$ cat config.mk
export PLATFORM = ihp-sg13g2
export DESIGN_NAME = btn_spi_sched
export DESIGN_NICKNAME = d
export VERILOG_FILES = /design/src/rtl/spi_sched_pkg.sv /design/src/rtl/btn_spi_sched_rr_arbiter.sv /design/src/rtl/btn_spi_sched.sv
export SDC_FILE = /design/constraint.sdc
export NUM_CORES = 1
export LEC_CHECK = 0
export ABC_AREA = 1
export BUFFER_PORTS_ARGS = -buffer_cell sg13g2_buf_2
export CAP_MARGIN = 10
export CORE_MARGIN = 35
export CORE_UTILIZATION = 40
export CTS_CLUSTER_DIAMETER = 100
export DETAILED_ROUTE_END_ITERATION = 10
export PLACE_DENSITY_LB_ADDON = 0.12
export SLEW_MARGIN = 20
export SYNTH_ARGS = -nofsm -noshare
export SYNTH_HDL_FRONTEND = slang
export SYNTH_SLANG_ARGS = --single-unit
$ cat constraint.sdc
create_clock -name clock -period 3.8 [get_ports clock]
set_clock_uncertainty 0.2 [all_clocks]
set_input_delay 0.19 -clock clock [delete_from_list [all_inputs] [get_ports clock]]
set_output_delay 0.19 -clock clock [all_outputs]
set_load 0.005 [all_outputs]
$ cat src/rtl/spi_sched_pkg.sv
// Shared types and defaults for the button-to-SPI scheduler.
// Latency: n/a (declarations only).
// Backpressure: n/a.
package spi_sched_pkg;

    // Scheduler FSM states.
    typedef enum logic [1:0] {
        IDLE  = 2'd0,
        START = 2'd1,
        WAIT  = 2'd2,
        GAP   = 2'd3
    } state_t;

    localparam int          DEF_DATA_W         = 8;
    localparam int          DEF_GAP_CYCLES     = 16;
    localparam logic [19:0] DEF_TIMEOUT_CYCLES = 20'd1000000;

endpackage

$ cat src/rtl/btn_spi_sched_rr_arbiter.sv
// Round-robin arbiter: picks the first set request after the pointer, wrapping.
// Latency: purely combinational, zero cycles.
// Backpressure: none; the caller decides whether the grant is consumed.
// Ports: req (request vector), ptr (last granted ID),
//        grant_oh (one-hot grant), grant_id (binary grant), any_grant (req != 0).
module rr_arbiter #(
    parameter int NUM_REQ = 4,
    parameter int ID_W    = $clog2(NUM_REQ)
) (
    input  logic [NUM_REQ-1:0] req,
    input  logic [ID_W-1:0]    ptr,
    output logic [NUM_REQ-1:0] grant_oh,
    output logic [ID_W-1:0]    grant_id,
    output logic               any_grant
);

    logic [ID_W-1:0] idx;

    // Walk ptr+1, ptr+2, ... ptr+NUM_REQ so the last winner has lowest priority.
    always_comb begin
        grant_oh  = '0;
        grant_id  = '0;
        any_grant = 1'b0;
        idx       = '0;
        for (int off = 1; off <= NUM_REQ; off++) begin
            idx = ID_W'((int'(ptr) + off) % NUM_REQ);
            if (!any_grant && req[idx]) begin
                any_grant     = 1'b1;
                grant_id      = idx;
                grant_oh[idx] = 1'b1;
            end
        end
    end

endmodule

$ cat src/rtl/btn_spi_sched.sv
// Shares one SPI master among NUM_REQ button requesters, one byte per press, round-robin.
// Latency: press->spi_start 3 edges; spi_done->rsp_valid 2 edges; GAP_CYCLES idle clocks between transactions.
// Backpressure: one queued press per requester (extra presses pulse overflow); WAIT holds until spi_done.
// Ports: clock/reset (async active-high); req_pulse/req_data from debouncers;
//        spi_start/spi_tx_data/spi_done/spi_rx_data to the SPI master;
//        rsp_valid/rsp_id/rsp_data response; pending, overflow, timeout status.
// Optional: define SPI_SCHED_TIMEOUT_EN to abort WAIT after TIMEOUT_CYCLES clocks.
module btn_spi_sched
    import spi_sched_pkg::*;
#(
    parameter int          NUM_REQ        = 4,
    parameter int          DATA_W         = DEF_DATA_W,
    parameter int          GAP_CYCLES     = DEF_GAP_CYCLES,
    parameter logic [19:0] TIMEOUT_CYCLES = DEF_TIMEOUT_CYCLES,
    parameter int          ID_W           = $clog2(NUM_REQ)
) (
    input  logic                      clock,
    input  logic                      reset,
    input  logic [NUM_REQ-1:0]        req_pulse,
    input  logic [NUM_REQ*DATA_W-1:0] req_data,
    output logic                      spi_start,
    output logic [DATA_W-1:0]         spi_tx_data,
    input  logic                      spi_done,
    input  logic [DATA_W-1:0]         spi_rx_data,
    output logic                      rsp_valid,
    output logic [ID_W-1:0]           rsp_id,
    output logic [DATA_W-1:0]         rsp_data,
    output logic [NUM_REQ-1:0]        pending,
    output logic                      overflow,
    output logic                      timeout
);

    localparam int GAP_W = $clog2(GAP_CYCLES) + 1;

    state_t              state_q, state_d;
    logic [ID_W-1:0]     ptr_q;          // last granted ID, also the in-flight requester
    logic [NUM_REQ-1:0]  arb_oh;
    logic [ID_W-1:0]     arb_id;
    logic                arb_any;
    logic                grant;
    logic [GAP_W-1:0]    gap_cnt_q;
    logic                gap_done;
    logic                done_ok;        // spi_done accepted (only meaningful in WAIT)
    logic                to_hit;
    logic                rsp_pend_q;     // response captured, strobe rsp_valid next edge
    logic                spi_start_d;
    logic                rsp_pend_d;
    logic [NUM_REQ-1:0]  clr_mask;
    logic [NUM_REQ-1:0]  pending_d;
    logic                overflow_d;

    rr_arbiter #(
        .NUM_REQ (NUM_REQ),
        .ID_W    (ID_W)
    ) u_arb (
        .req       (pending),
        .ptr       (ptr_q),
        .grant_oh  (arb_oh),
        .grant_id  (arb_id),
        .any_grant (arb_any)
    );

    assign grant    = (state_q == IDLE) && arb_any;
    assign done_ok  = (state_q == WAIT) && spi_done;
    assign gap_done = (state_q == GAP) && (gap_cnt_q == GAP_W'(GAP_CYCLES - 1));

    // A press landing on the grant edge re-arms the bit (set beats clear) and is
    // not an overflow, since the old entry is leaving the queue on that edge.
    assign clr_mask   = grant ? arb_oh : '0;
    assign pending_d  = (pending & ~clr_mask) | req_pulse;
    assign overflow_d = |(req_pulse & pending & ~clr_mask);

`ifdef SPI_SCHED_TIMEOUT_EN
    logic [19:0] to_cnt_q;
    logic        timeout_q;

    // spi_done on the final WAIT clock still completes normally.
    assign to_hit  = (state_q == WAIT) && !spi_done && (to_cnt_q == TIMEOUT_CYCLES - 20'd1);
    assign timeout = timeout_q;

    always_ff @(posedge clock or posedge reset) begin
        if (reset) begin
            to_cnt_q  <= '0;
            timeout_q <= 1'b0;
        end else begin
            to_cnt_q  <= (state_q == WAIT) ? to_cnt_q + 20'd1 : 20'd0;
            timeout_q <= to_hit;
        end
    end
`else
    assign to_hit  = 1'b0;
    assign timeout = 1'b0;
`endif

    // FSM state register.
    always_ff @(posedge clock or posedge reset) begin
        if (reset) begin
            state_q <= IDLE;
        end else begin
            state_q <= state_d;
        end
    end

    // FSM next-state logic.
    always_comb begin
        state_d = state_q;
        case (state_q)
            IDLE:    if (arb_any) state_d = START;
            START:   state_d = WAIT;
            WAIT:    if (spi_done || to_hit) state_d = GAP;
            GAP:     if (gap_done) state_d = IDLE;
            default: state_d = IDLE;
        endcase
    end

    // FSM outputs, registered below so every port is a flop.
    always_comb begin
        spi_start_d = (state_q == START);
        rsp_pend_d  = done_ok;
    end

    always_ff @(posedge clock or posedge reset) begin
        if (reset) begin
            spi_start   <= 1'b0;
            spi_tx_data <= '0;
            rsp_pend_q  <= 1'b0;
            rsp_valid   <= 1'b0;
            rsp_id      <= '0;
            rsp_data    <= '0;
            pending     <= '0;
            overflow    <= 1'b0;
            ptr_q       <= '0;
            gap_cnt_q   <= '0;
        end else begin
            spi_start  <= spi_start_d;
            rsp_pend_q <= rsp_pend_d;
            rsp_valid  <= rsp_pend_q;
            pending    <= pending_d;
            overflow   <= overflow_d;
            // Command byte is captured once at grant and held through WAIT.
            if (grant) begin
                ptr_q       <= arb_id;
                spi_tx_data <= req_data[int'(arb_id)*DATA_W +: DATA_W];
            end
            if (done_ok) begin
                rsp_id   <= ptr_q;
                rsp_data <= spi_rx_data;
            end
            gap_cnt_q <= (state_q == GAP) ? gap_cnt_q + GAP_W'(1) : '0;
        end
    end

endmodule

* Word level (Yosys, flattened, before mapping)
Cells that the tools add are included.
Widths: inputs -> output; s select.
** Operators by class
- Equal/unequal tests :: 7
- Order comparisons :: 8
- Muxes and demuxes :: 34
- Reduce and logical (&&, ||, !) cells :: 16
- Bitwise gates (word level) :: 8
- Shift operators :: 1
- Add/sub/neg operators :: 5
** Operators with widths (number)
- $shiftx 32x6->8 :: 1
- $mux 4 :: 5
- $or 4x4->4 :: 4
- $mux 2 :: 7
- $and 4x4->4 :: 3
- $lt 2x3->1 const B :: 4
- $mux 1 :: 12
- $logic_and 1x1->1 :: 10
- $bmux 1 s2 :: 4
- $demux 1 s2 :: 4
- $ge 2x1->1 const B :: 4
- $pmux 2 s4 :: 1
- $ne 2x2->1 const B :: 3
- $add 5x1->5 const B :: 1
- $eq 5x4->1 const B :: 1
- $mux 5 :: 1
- $add 2x1->2 const B :: 2
- $add 2x2->2 const B :: 2
- $eq 2x2->1 const B :: 2
- $not 4->4 :: 1
- $reduce_or 4->1 :: 1
- $logic_not 1->1 :: 3
- $reduce_and 3->1 :: 1
- $eq 2x1->1 const B :: 1
- $logic_not 2->1 :: 1
** Storage, ports and cells
- Flip-flop bits (word level) :: 35
- Logic and storage cells :: 90
- Output and inout port bits :: 26

* Logic depth before layout (Yosys ltp)
Gate-level depths: netlist of run 1.
- Depth in word-level cells :: 18
- Mapped depth :: 16
- Depth with buffers taken out :: 15

* Hierarchy
A second synthesis of run 1 with hierarchy kept.
** Second synthesis, totals
- Cells, all modules :: 266
- Area total of the unflattened synthesis :: 3779.0 um2
** Modules (own cells, without submodules)
- btn_spi_sched :: area an instance 3073.3 um2, cells an instance 189, instances 1, seq. area each 1714.6 um2
- rr_arbiter :: area an instance 705.8 um2, cells an instance 77, instances 1, seq. area each 0.0 um2

* Least setup slack after synthesis of run 1
No wires, ideal clock.
- Kind :: flip-flop to flip-flop
- From :: reg ptr_q[0]
- To :: reg spi_tx_data[0]
- Setup time :: 117 ps
- Path slack :: 2373 ps
- Stages on the path, launching flop included :: 16
- Data arrival time :: 1110 ps
- Path through :: dfrbpq_1 > buf_8 > buf_8 > nor2_1 > nor3_2 > nor2_1 > nand2_2 > nor2_1 > nor2_2 > nand2_2 > buf_8 > nand2b_2 > nand3_1 > nand2_1 > nand2_1 > nand2_1
** On the way
- Word-level cells in the longest chain between the ends :: 14
** RTL lines
- from (decl) :: RTL line btn_spi_sched.sv:36 : logic [ID_W-1:0] ptr_q;
- from (signal assigned) :: RTL line btn_spi_sched.sv:142 : ptr_q <= arb_id;
- $add 2x1->2 :: RTL line btn_spi_sched_rr_arbiter.sv:26 : idx = ID_W'((int'(ptr) + off) % NUM_REQ);
- $bmux 1 s2 :: RTL line btn_spi_sched_rr_arbiter.sv:27 : if (!any_grant && req[idx]) begin
- $mux 1 (not written as such) :: RTL line btn_spi_sched_rr_arbiter.sv:27
- $mux 1 :: RTL line btn_spi_sched_rr_arbiter.sv:27
- $logic_not 1->1 :: RTL line btn_spi_sched_rr_arbiter.sv:27
- $logic_and 1x1->1 :: RTL line btn_spi_sched_rr_arbiter.sv:27
- $mux 1 :: RTL line btn_spi_sched_rr_arbiter.sv:27
- $logic_not 1->1 :: RTL line btn_spi_sched_rr_arbiter.sv:27
- $logic_and 1x1->1 :: RTL line btn_spi_sched_rr_arbiter.sv:27
- $mux 1 :: RTL line btn_spi_sched_rr_arbiter.sv:27
- $logic_not 1->1 :: RTL line btn_spi_sched_rr_arbiter.sv:27
- $logic_and 1x1->1 :: RTL line btn_spi_sched_rr_arbiter.sv:27
- $mux 2 or $mux 1 (tied branches) :: RTL line btn_spi_sched_rr_arbiter.sv:27
- $shiftx 32x6->8 or $logic_and 1x1->1 (tied branches) :: RTL line btn_spi_sched.sv:143, btn_spi_sched.sv:63
- to (signal assigned) :: RTL line btn_spi_sched.sv:143 : spi_tx_data <= req_data[int'(arb_id)*DATA_W +: DATA_W];
- to (decl) :: RTL line btn_spi_sched.sv:22 : output logic [DATA_W-1:0] spi_tx_data,
Parallel ways exist; a longest one is shown, timed or not. The select of a mux whose other input is x is not followed.
A chain may end at the register's enable or synchronous reset.

* Final worst setup path of run 1
- From :: reg ptr_q[0]
- To :: reg spi_tx_data[1]
Same word-level chain as after synthesis.

==> results of run 1 <==
## flip-flops by register name, summed over array words and instances, names as in the netlist
signal and cells:
spi_tx_data 8, state_q 2, spi_start 1, pending 4, rsp_data 8, overflow 1
rsp_id 2, ptr_q 2, rsp_valid 1, gap_cnt_q 5, rsp_pend_q 1
## metal layers
metal | routed length [um] | track usage, %
Metal2 | 4690 | 10.1
Metal3 | 5110 | 8.68
Metal4 | 97 | 0
Metal5 | 0 | 0
## synth_stat cells
library cell	n	share of area (%)
inv_4	1	0.27
nand4_1	1	0.27
nand2b_1	6	1.4
nor2b_1	1	0.23
nand2_1	86	16
xor2_1	1	0.36
nand2_2	12	3.3
o21ai_1	11	2.5
buf_1	4	0.72
a21oi_1	4	0.90
tielo	1	0.18
nand2b_2	10	3.6
nand3b_1	6	1.9
buf_2	3	0.68
nor3_2	2	0.81
xnor2_1	1	0.36
nor3_1	6	1.4
buf_8	5	2.9
dfrbpq_1	35	43
nor2_2	5	1.4
nand3_1	29	6.5
inv_1	29	3.9
mux2_1	8	3.6
nor2_1	26	4.7
## logic make-up (layout without fill, tap and decap cells)
kind of cell | after synthesis | count (layout) | share of synthesized area [%]
buf+inv | 42 | 147 | 8.53
simple gates | 190 | 190 | 40.9
flops | 35 | 35 | 42.7
mux | 8 | 8 | 3.61
compound gates | 15 | 15 | 3.39
xor+xnor | 2 | 2 | 0.722
other cells | 1 | 1 | 0.181
## cell type report
type	count	area, um^2	area share [%]
inverters	30	169	3.37
multi-input cells	215	1950	39.0
clock buffers	9	131	2.61
repair buffers	103	1000	20.0
tie cells	1	7.26	0.145
clock inverters	5	27.2	0.544
flip-flops and latches	35	1710	34.3
## repair_timing
action | in CTS | in global routing
hold endpoints to repair | 14 | 0
hold buffers | 14 | 0
setup buffers | 0 | 0
## how the worst min path moves through the flow
stage,from,end
floorplan,rsp_pend_q$_DFF_PP0_,rsp_valid$_DFF_PP0_
global placement,rsp_pend_q$_DFF_PP0_,rsp_valid$_DFF_PP0_
detailed placement,rsp_pend_q$_DFF_PP0_,rsp_valid$_DFF_PP0_
CTS,reset,rsp_data[3]$_DFFE_PP0P_
global route,reset,rsp_data[3]$_DFFE_PP0P_
finish,reset,rsp_data[3]$_DFFE_PP0P_
## metrics by stage
stage	utilization, %	instances
finish	53.1	398
global route	53.1	398
CTS	53.1	398
detailed placement	49.0	370
global placement	49.0	370
floorplan	-	293
==> results.tsv, run 1 <==
stage	metric	value	unit
outcome	status	completed	
clock_tree	clock_path_buffers	2	
floorplanning	start_util	42.6	%
setup_path	slowest_delay	0.29	ns
setup_path	cp-start-kind	register	
synthesis	ys.warnings.count	1	
cells_and_area	fill_cells	574	
floorplanning	row_count	25	
sta	worstMarginPinSlew	0.281	ns
drt	drt-initial-drc-count	81	
grt	grt_pass1_wl	15000	um
clock_tree	post_cts_resized	0	
sta	final-setup-viol-count	0	
drt	drtPass1Iterations	4	
cells_and_area	layout-drive-gt1-share	27.6	%
sta	timing.hold.ws	0.0369	ns
sta	period_minus_slack	2.22	ns
synthesis	synth_fp_nets	340	
clock_tree	cts_tree	done	
setup_path	worstPathArrival	2.13	ns
cells_and_area	final_common_cell	nand2_1	
drt	avgRoutedWirePerCell	24.9	um
setup_path	rr_worst_depth	15	
sta	fanout_violations	0	
synthesis	yosys.cell_types.count	24	
setup_path	ff2ff_setup_slack	1.58	ns
clock_tree	clk_latency	0.22	ns
grt	grt_usage	4.66	%
place	routabilityCongestion	0.550	
setup_path	critPathSlowestCell	dfrbpq_1	
grt	grt-ovfl-total	0	
sta	finalSetupTns	0	ns
setup_path	cp.buffers_inverters	3	
sta	grt_setup_unrepaired	no	
cells_and_area	fin_area	0.00501	mm^2
cells_and_area	final_cell_mix	nand2_1, buf_2, dfrbpq_1	
grt	antenna_found_initial	0	
clock_tree	cts_inserted_buffers	9	
drt	routed_via_density	5.32	
sta	slew_viol_final	0	
setup_path	critPathKind	reg2reg	
setup_path	crit_end	spi_tx_data[1]$_DFFE_PP0P_	
synthesis	postSynthCellCount	293	
clock_tree	clock_sinks	35	
clock_tree	path_clk_slew	0.04	ns
synthesis	netlist_area	0.00402	mm^2
floorplanning	die_h	170	um
drt	vias	2116	
place	dpl.hpwl	8130	um
setup_path	path_cells	buf_1 -> buf_1 -> xor2_1 -> nor2_1 -> nor2_2 -> nand2_2 -> nand2_2 -> nand2_2 -> nand2_2 -> buf_1 -> nand2b_2 -> nand3_1 -> nand2_1 -> nand2_1 -> nand2_1	
cells_and_area	final_nets	442	
place	dpl_worst_slack	1.64	ns
drt	drtAntennaViolNets	0	
synthesis	avgSynthCellArea	13.7	um^2
place	io_buffers	71	
sta	fmax	450	MHz
floorplanning	die_area	0.0290	mm^2
setup_path	cp_top_family	simple AND/OR/NAND/NOR gates	
setup_path	r2r_end	spi_tx_data[1]$_DFFE_PP0P_	
floorplanning	boundaryPins	73	
floorplanning	tap-cell-count	0	
synthesis	synth-seq-cells	35	
synthesis	yosysSeqAreaShare	42.7	%
setup_path	cpMostUsedCell	nand2_2	
setup_path	cp-startpoint	ptr_q[0]$_DFFE_PP0P_	
setup_path	cp.depth	15	
setup_path	r2r_start	ptr_q[0]$_DFFE_PP0P_	
place	placed_cell_area	0.00462	mm^2
cells_and_area	area_delta_synth_final	24.6	%
sta	timing.final.hold_violations	0	
setup_path	end_kind	register	
clock_tree	root_buffer	buf_4	
setup_path	critPathRequiredTime	3.71	ns
sta	finalCritPeriodShare	58.4	%
floorplanning	coreArea	0.00943	mm^2
floorplanning	die_x	170	um
min_path	hp-class	in2async	
setup_path	cp_max_fo	8	
grt	grt_max_degree	9	
cells_and_area	diodes	0	
drt	routed_wl	9900	um
drt	drc	0	
clock_tree	cts_max_level	3	
sta	fin_ws	1.58	ns
grt	first_global_vias	2264	
job	maxCapViolations	0	
sta	slew_headroom	88.8	%
Power of run 1 is left out: the tool's default activity adds up to more than one toggle a clock period on the data nets, which glitch-free logic cannot reach.
==> run 2: changes to the inputs <==
==> constraint.sdc (replaced) <==
create_clock -name clock -period 1.84 [get_ports clock]
set_clock_uncertainty 0.2 [all_clocks]
set_input_delay 0.092 -clock clock [delete_from_list [all_inputs] [get_ports clock]]
set_output_delay 0.092 -clock clock [all_outputs]
set_load 0.005 [all_outputs]
==> run 2 against run 1 <==
First-iteration DRC count up 51%. Critical path depth unchanged. Worst hold slack worse by 0.028 ns. Maximum frequency up 29%. Die area unchanged. Flip-flop and latch count unchanged. Clock-buffer cell count unchanged. Setup slack worse by 1.5 ns. Global-route usage about the same.
==> results.tsv, run 2 (synthesis results as in run 1) <==
stage	metric	value	unit	change
setup_path	critPathRequiredTime	1.75	ns	-1.96 ns
place	io_buffers	71		unchanged
grt	grt-ovfl-total	0		unchanged
setup_path	r2r_end	spi_tx_data[4]$_DFFE_PP0P_		
drt	routed_wl	10100	um	+2.4%
clock_tree	root_buffer	buf_4		
floorplanning	die_x	170	um	unchanged
drt	vias	2200		+4.0%
sta	final-setup-viol-count	0		unchanged
grt	antenna_found_initial	0		unchanged
clock_tree	cts_tree	done		
drt	drtAntennaViolNets	0		unchanged
clock_tree	clock_path_buffers	2		unchanged
grt	grt_pass1_wl	14800	um	-1.3%
setup_path	worstPathArrival	1.63	ns	-0.50 ns
setup_path	cp.depth	15		unchanged
grt	first_global_vias	2236		-1.2%
setup_path	cp_top_family	simple AND/OR/NAND/NOR gates		
drt	wl_metal2	4820	um	+2.7%
setup_path	crit_end	spi_tx_data[4]$_DFFE_PP0P_		
setup_path	cp.buffers_inverters	3		unchanged
sta	fmax	581	MHz	+29%
sta	worstMarginPinSlew	0.270	ns	-0.0111 ns
sta	grt_setup_unrepaired	no		
setup_path	end_kind	register		
setup_path	slowest_delay	0.23	ns	-0.06 ns
outcome	status	completed		
cells_and_area	diodes	0		unchanged
setup_path	critPathSlowestCell	dfrbpq_2		
grt	grt_usage	4.62	%	-0.037 points
setup_path	cpMostUsedCell	nand2_1		
setup_path	path_cells	buf_8 -> nand2_1 -> nand2_1 -> nand2_1 -> nand2_2 -> nor3_1 -> nor2_2 -> nand2_2 -> buf_1 -> buf_2 -> nand2b_2 -> nand3_1 -> nand2_1 -> nand2_1 -> nand2_1		
grt	grt_max_degree	9		unchanged
sta	period_minus_slack	1.72	ns	-0.500 ns
drt	routed_via_density	5.21		-1.9%
place	dpl.hpwl	8080	um	-0.61%
clock_tree	cts_inserted_buffers	9		unchanged
cells_and_area	final_cell_mix	nand2_1, buf_2, inv_1, dfrbpq_1, nand3_1		
cells_and_area	fill_cells	557		-3.0%
cells_and_area	final_common_cell	nand2_1		
setup_path	ff2ff_setup_slack	0.12	ns	-1.46 ns
cells_and_area	multiInputGateArea	0.00196	mm^2	+0.56%
cells_and_area	seq_area	0.00172	mm^2	+0.11%
clock_tree	path_clk_slew	0.04	ns	about the same
sta	slew_viol_final	0		unchanged
floorplanning	boundaryPins	73		unchanged
drt	wl_metal4	154	um	+59%
place	routabilityCongestion	0.552		+0.44%
sta	finalCritPeriodShare	93.5	%	+35 points
setup_path	r2r_start	ptr_q[0]$_DFFE_PP0P_		
clock_tree	clk_latency	0.22	ns	about the same
min_path	hp-class	in2reg		
cells_and_area	layout-drive-gt1-share	29.4	%	+1.7 points
drt	wl_metal3	5170	um	+1.1%
setup_path	cp-start-kind	register		
floorplanning	start_util	42.6	%	unchanged
job	maxCapViolations	0		unchanged
cells_and_area	fin_area	0.00537	mm^2	+7.2%
drt	drt-initial-drc-count	122		+51%
setup_path	critPathKind	reg2reg		
clock_tree	cts_max_level	3		unchanged
drt	drtPass1Iterations	4		unchanged
cells_and_area	final_nets	466		+5.4%
setup_path	cp-startpoint	ptr_q[0]$_DFFE_PP0P_		
sta	slew_headroom	89.2	%	+0.44 points
floorplanning	tap-cell-count	0		unchanged
cells_and_area	reg_top3	rsp_data: 8 flops, spi_tx_data: 8 flops, gap_cnt_q: 5 flops		
floorplanning	die_h	170	um	unchanged
sta	timing.final.hold_violations	0		unchanged
floorplanning	coreArea	0.00943	mm^2	unchanged
clock_tree	clock_sinks	35		unchanged
place	placed_cell_area	0.00466	mm^2	+0.79%
setup_path	rr_worst_depth	15		unchanged
sta	fanout_violations	0		unchanged
cells_and_area	area_delta_synth_final	33.6	%	
floorplanning	row_count	25		unchanged
drt	drc	0		unchanged
setup_path	cp_max_fo	7		-1
drt	avgRoutedWirePerCell	24.0	um	-3.4%
floorplanning	die_area	0.0290	mm^2	unchanged
## run 2: cell types whose count changed in the layout (fill, tap and decap cells not counted), sizes merged
cell,previous run,this run
dlygate4sd3,14,27
buf,98,109
## run 2: timing repair
| action | in CTS | in global routing |
|---|---|---|
| pin swaps | 0 | 3 |
| hold buffers | 27 | 0 |
| hold endpoints to repair | 26 | 0 |
| setup endpoints to repair | 1 | 9 |
| resized for setup | 1 | 12 |
| setup buffers | 0 | 9 |
## run 2: per-stage QoR
| step | util, % | hold WS [ns] | setup slack (ns) | setup TNS [ns] | cells |
|---|---|---|---|---|---|
| after global routing | 56.9 | 0.00764 | 0.00170 | 0 | 422 |
| after CTS | 55.7 | 0.000258 | 0.0147 | 0 | 413 |
| after floorplan | - | -0.0164 | 0.413 | 0 | 293 |
| final | 56.9 | 0.00904 | 0.119 | 0 | 422 |
| after detailed placement | 49.3 | -0.0131 | -0.00151 | -0.00151 | 372 |
| after global placement | 49.3 | -0.0146 | 0.0734 | 0 | 372 |
## run 2: how the worst min path moves through the flow
stage,cells past startpoint,start,endpoint
5_1_grt,6,req_data[12],spi_tx_data[4]$_DFFE_PP0P_
4_1_cts,6,req_data[9],spi_tx_data[1]$_DFFE_PP0P_
3_5_place_dp,0,rsp_pend_q$_DFF_PP0_,rsp_valid$_DFF_PP0_
2_1_floorplan,0,rsp_pend_q$_DFF_PP0_,rsp_valid$_DFF_PP0_
3_3_place_gp,0,rsp_pend_q$_DFF_PP0_,rsp_valid$_DFF_PP0_
6_report,6,req_data[9],spi_tx_data[1]$_DFFE_PP0P_
## run 2: metal layers
layer	global-route usage, %	vias to the layer above	part of all wire [%]
Metal1	-	1198	-
Metal2	10.3	968	47
Metal3	8.39	34	51
Metal4	0	0	1.5
Metal5	0	-	0
## run 2: final cells by class
cell class	count	area share [%]
Multi-Input combinational cell	215	36.6
Clock buffer	9	2.43
Timing Repair Buffer	127	25.2
Tie cell	1	0.135
Inverter	30	3.14
Clock inverter	5	0.507
Sequential cell	35	32.0
## run 2: worst register-to-register path, stage delays in order, from the launching register on
cell      delay [ns]
dfrbpq_2        0.23
buf_8           0.10
nand2_1         0.03
nand2_1         0.11
nand2_1         0.07
nand2_2         0.10
nor3_1          0.17
nor2_2          0.10
nand2_2         0.09
buf_1           0.10
buf_2           0.10
nand2b_2        0.05
nand3_1         0.04
nand2_1         0.06
nand2_1         0.04
nand2_1         0.04
Power of run 2 is left out for the same reason.
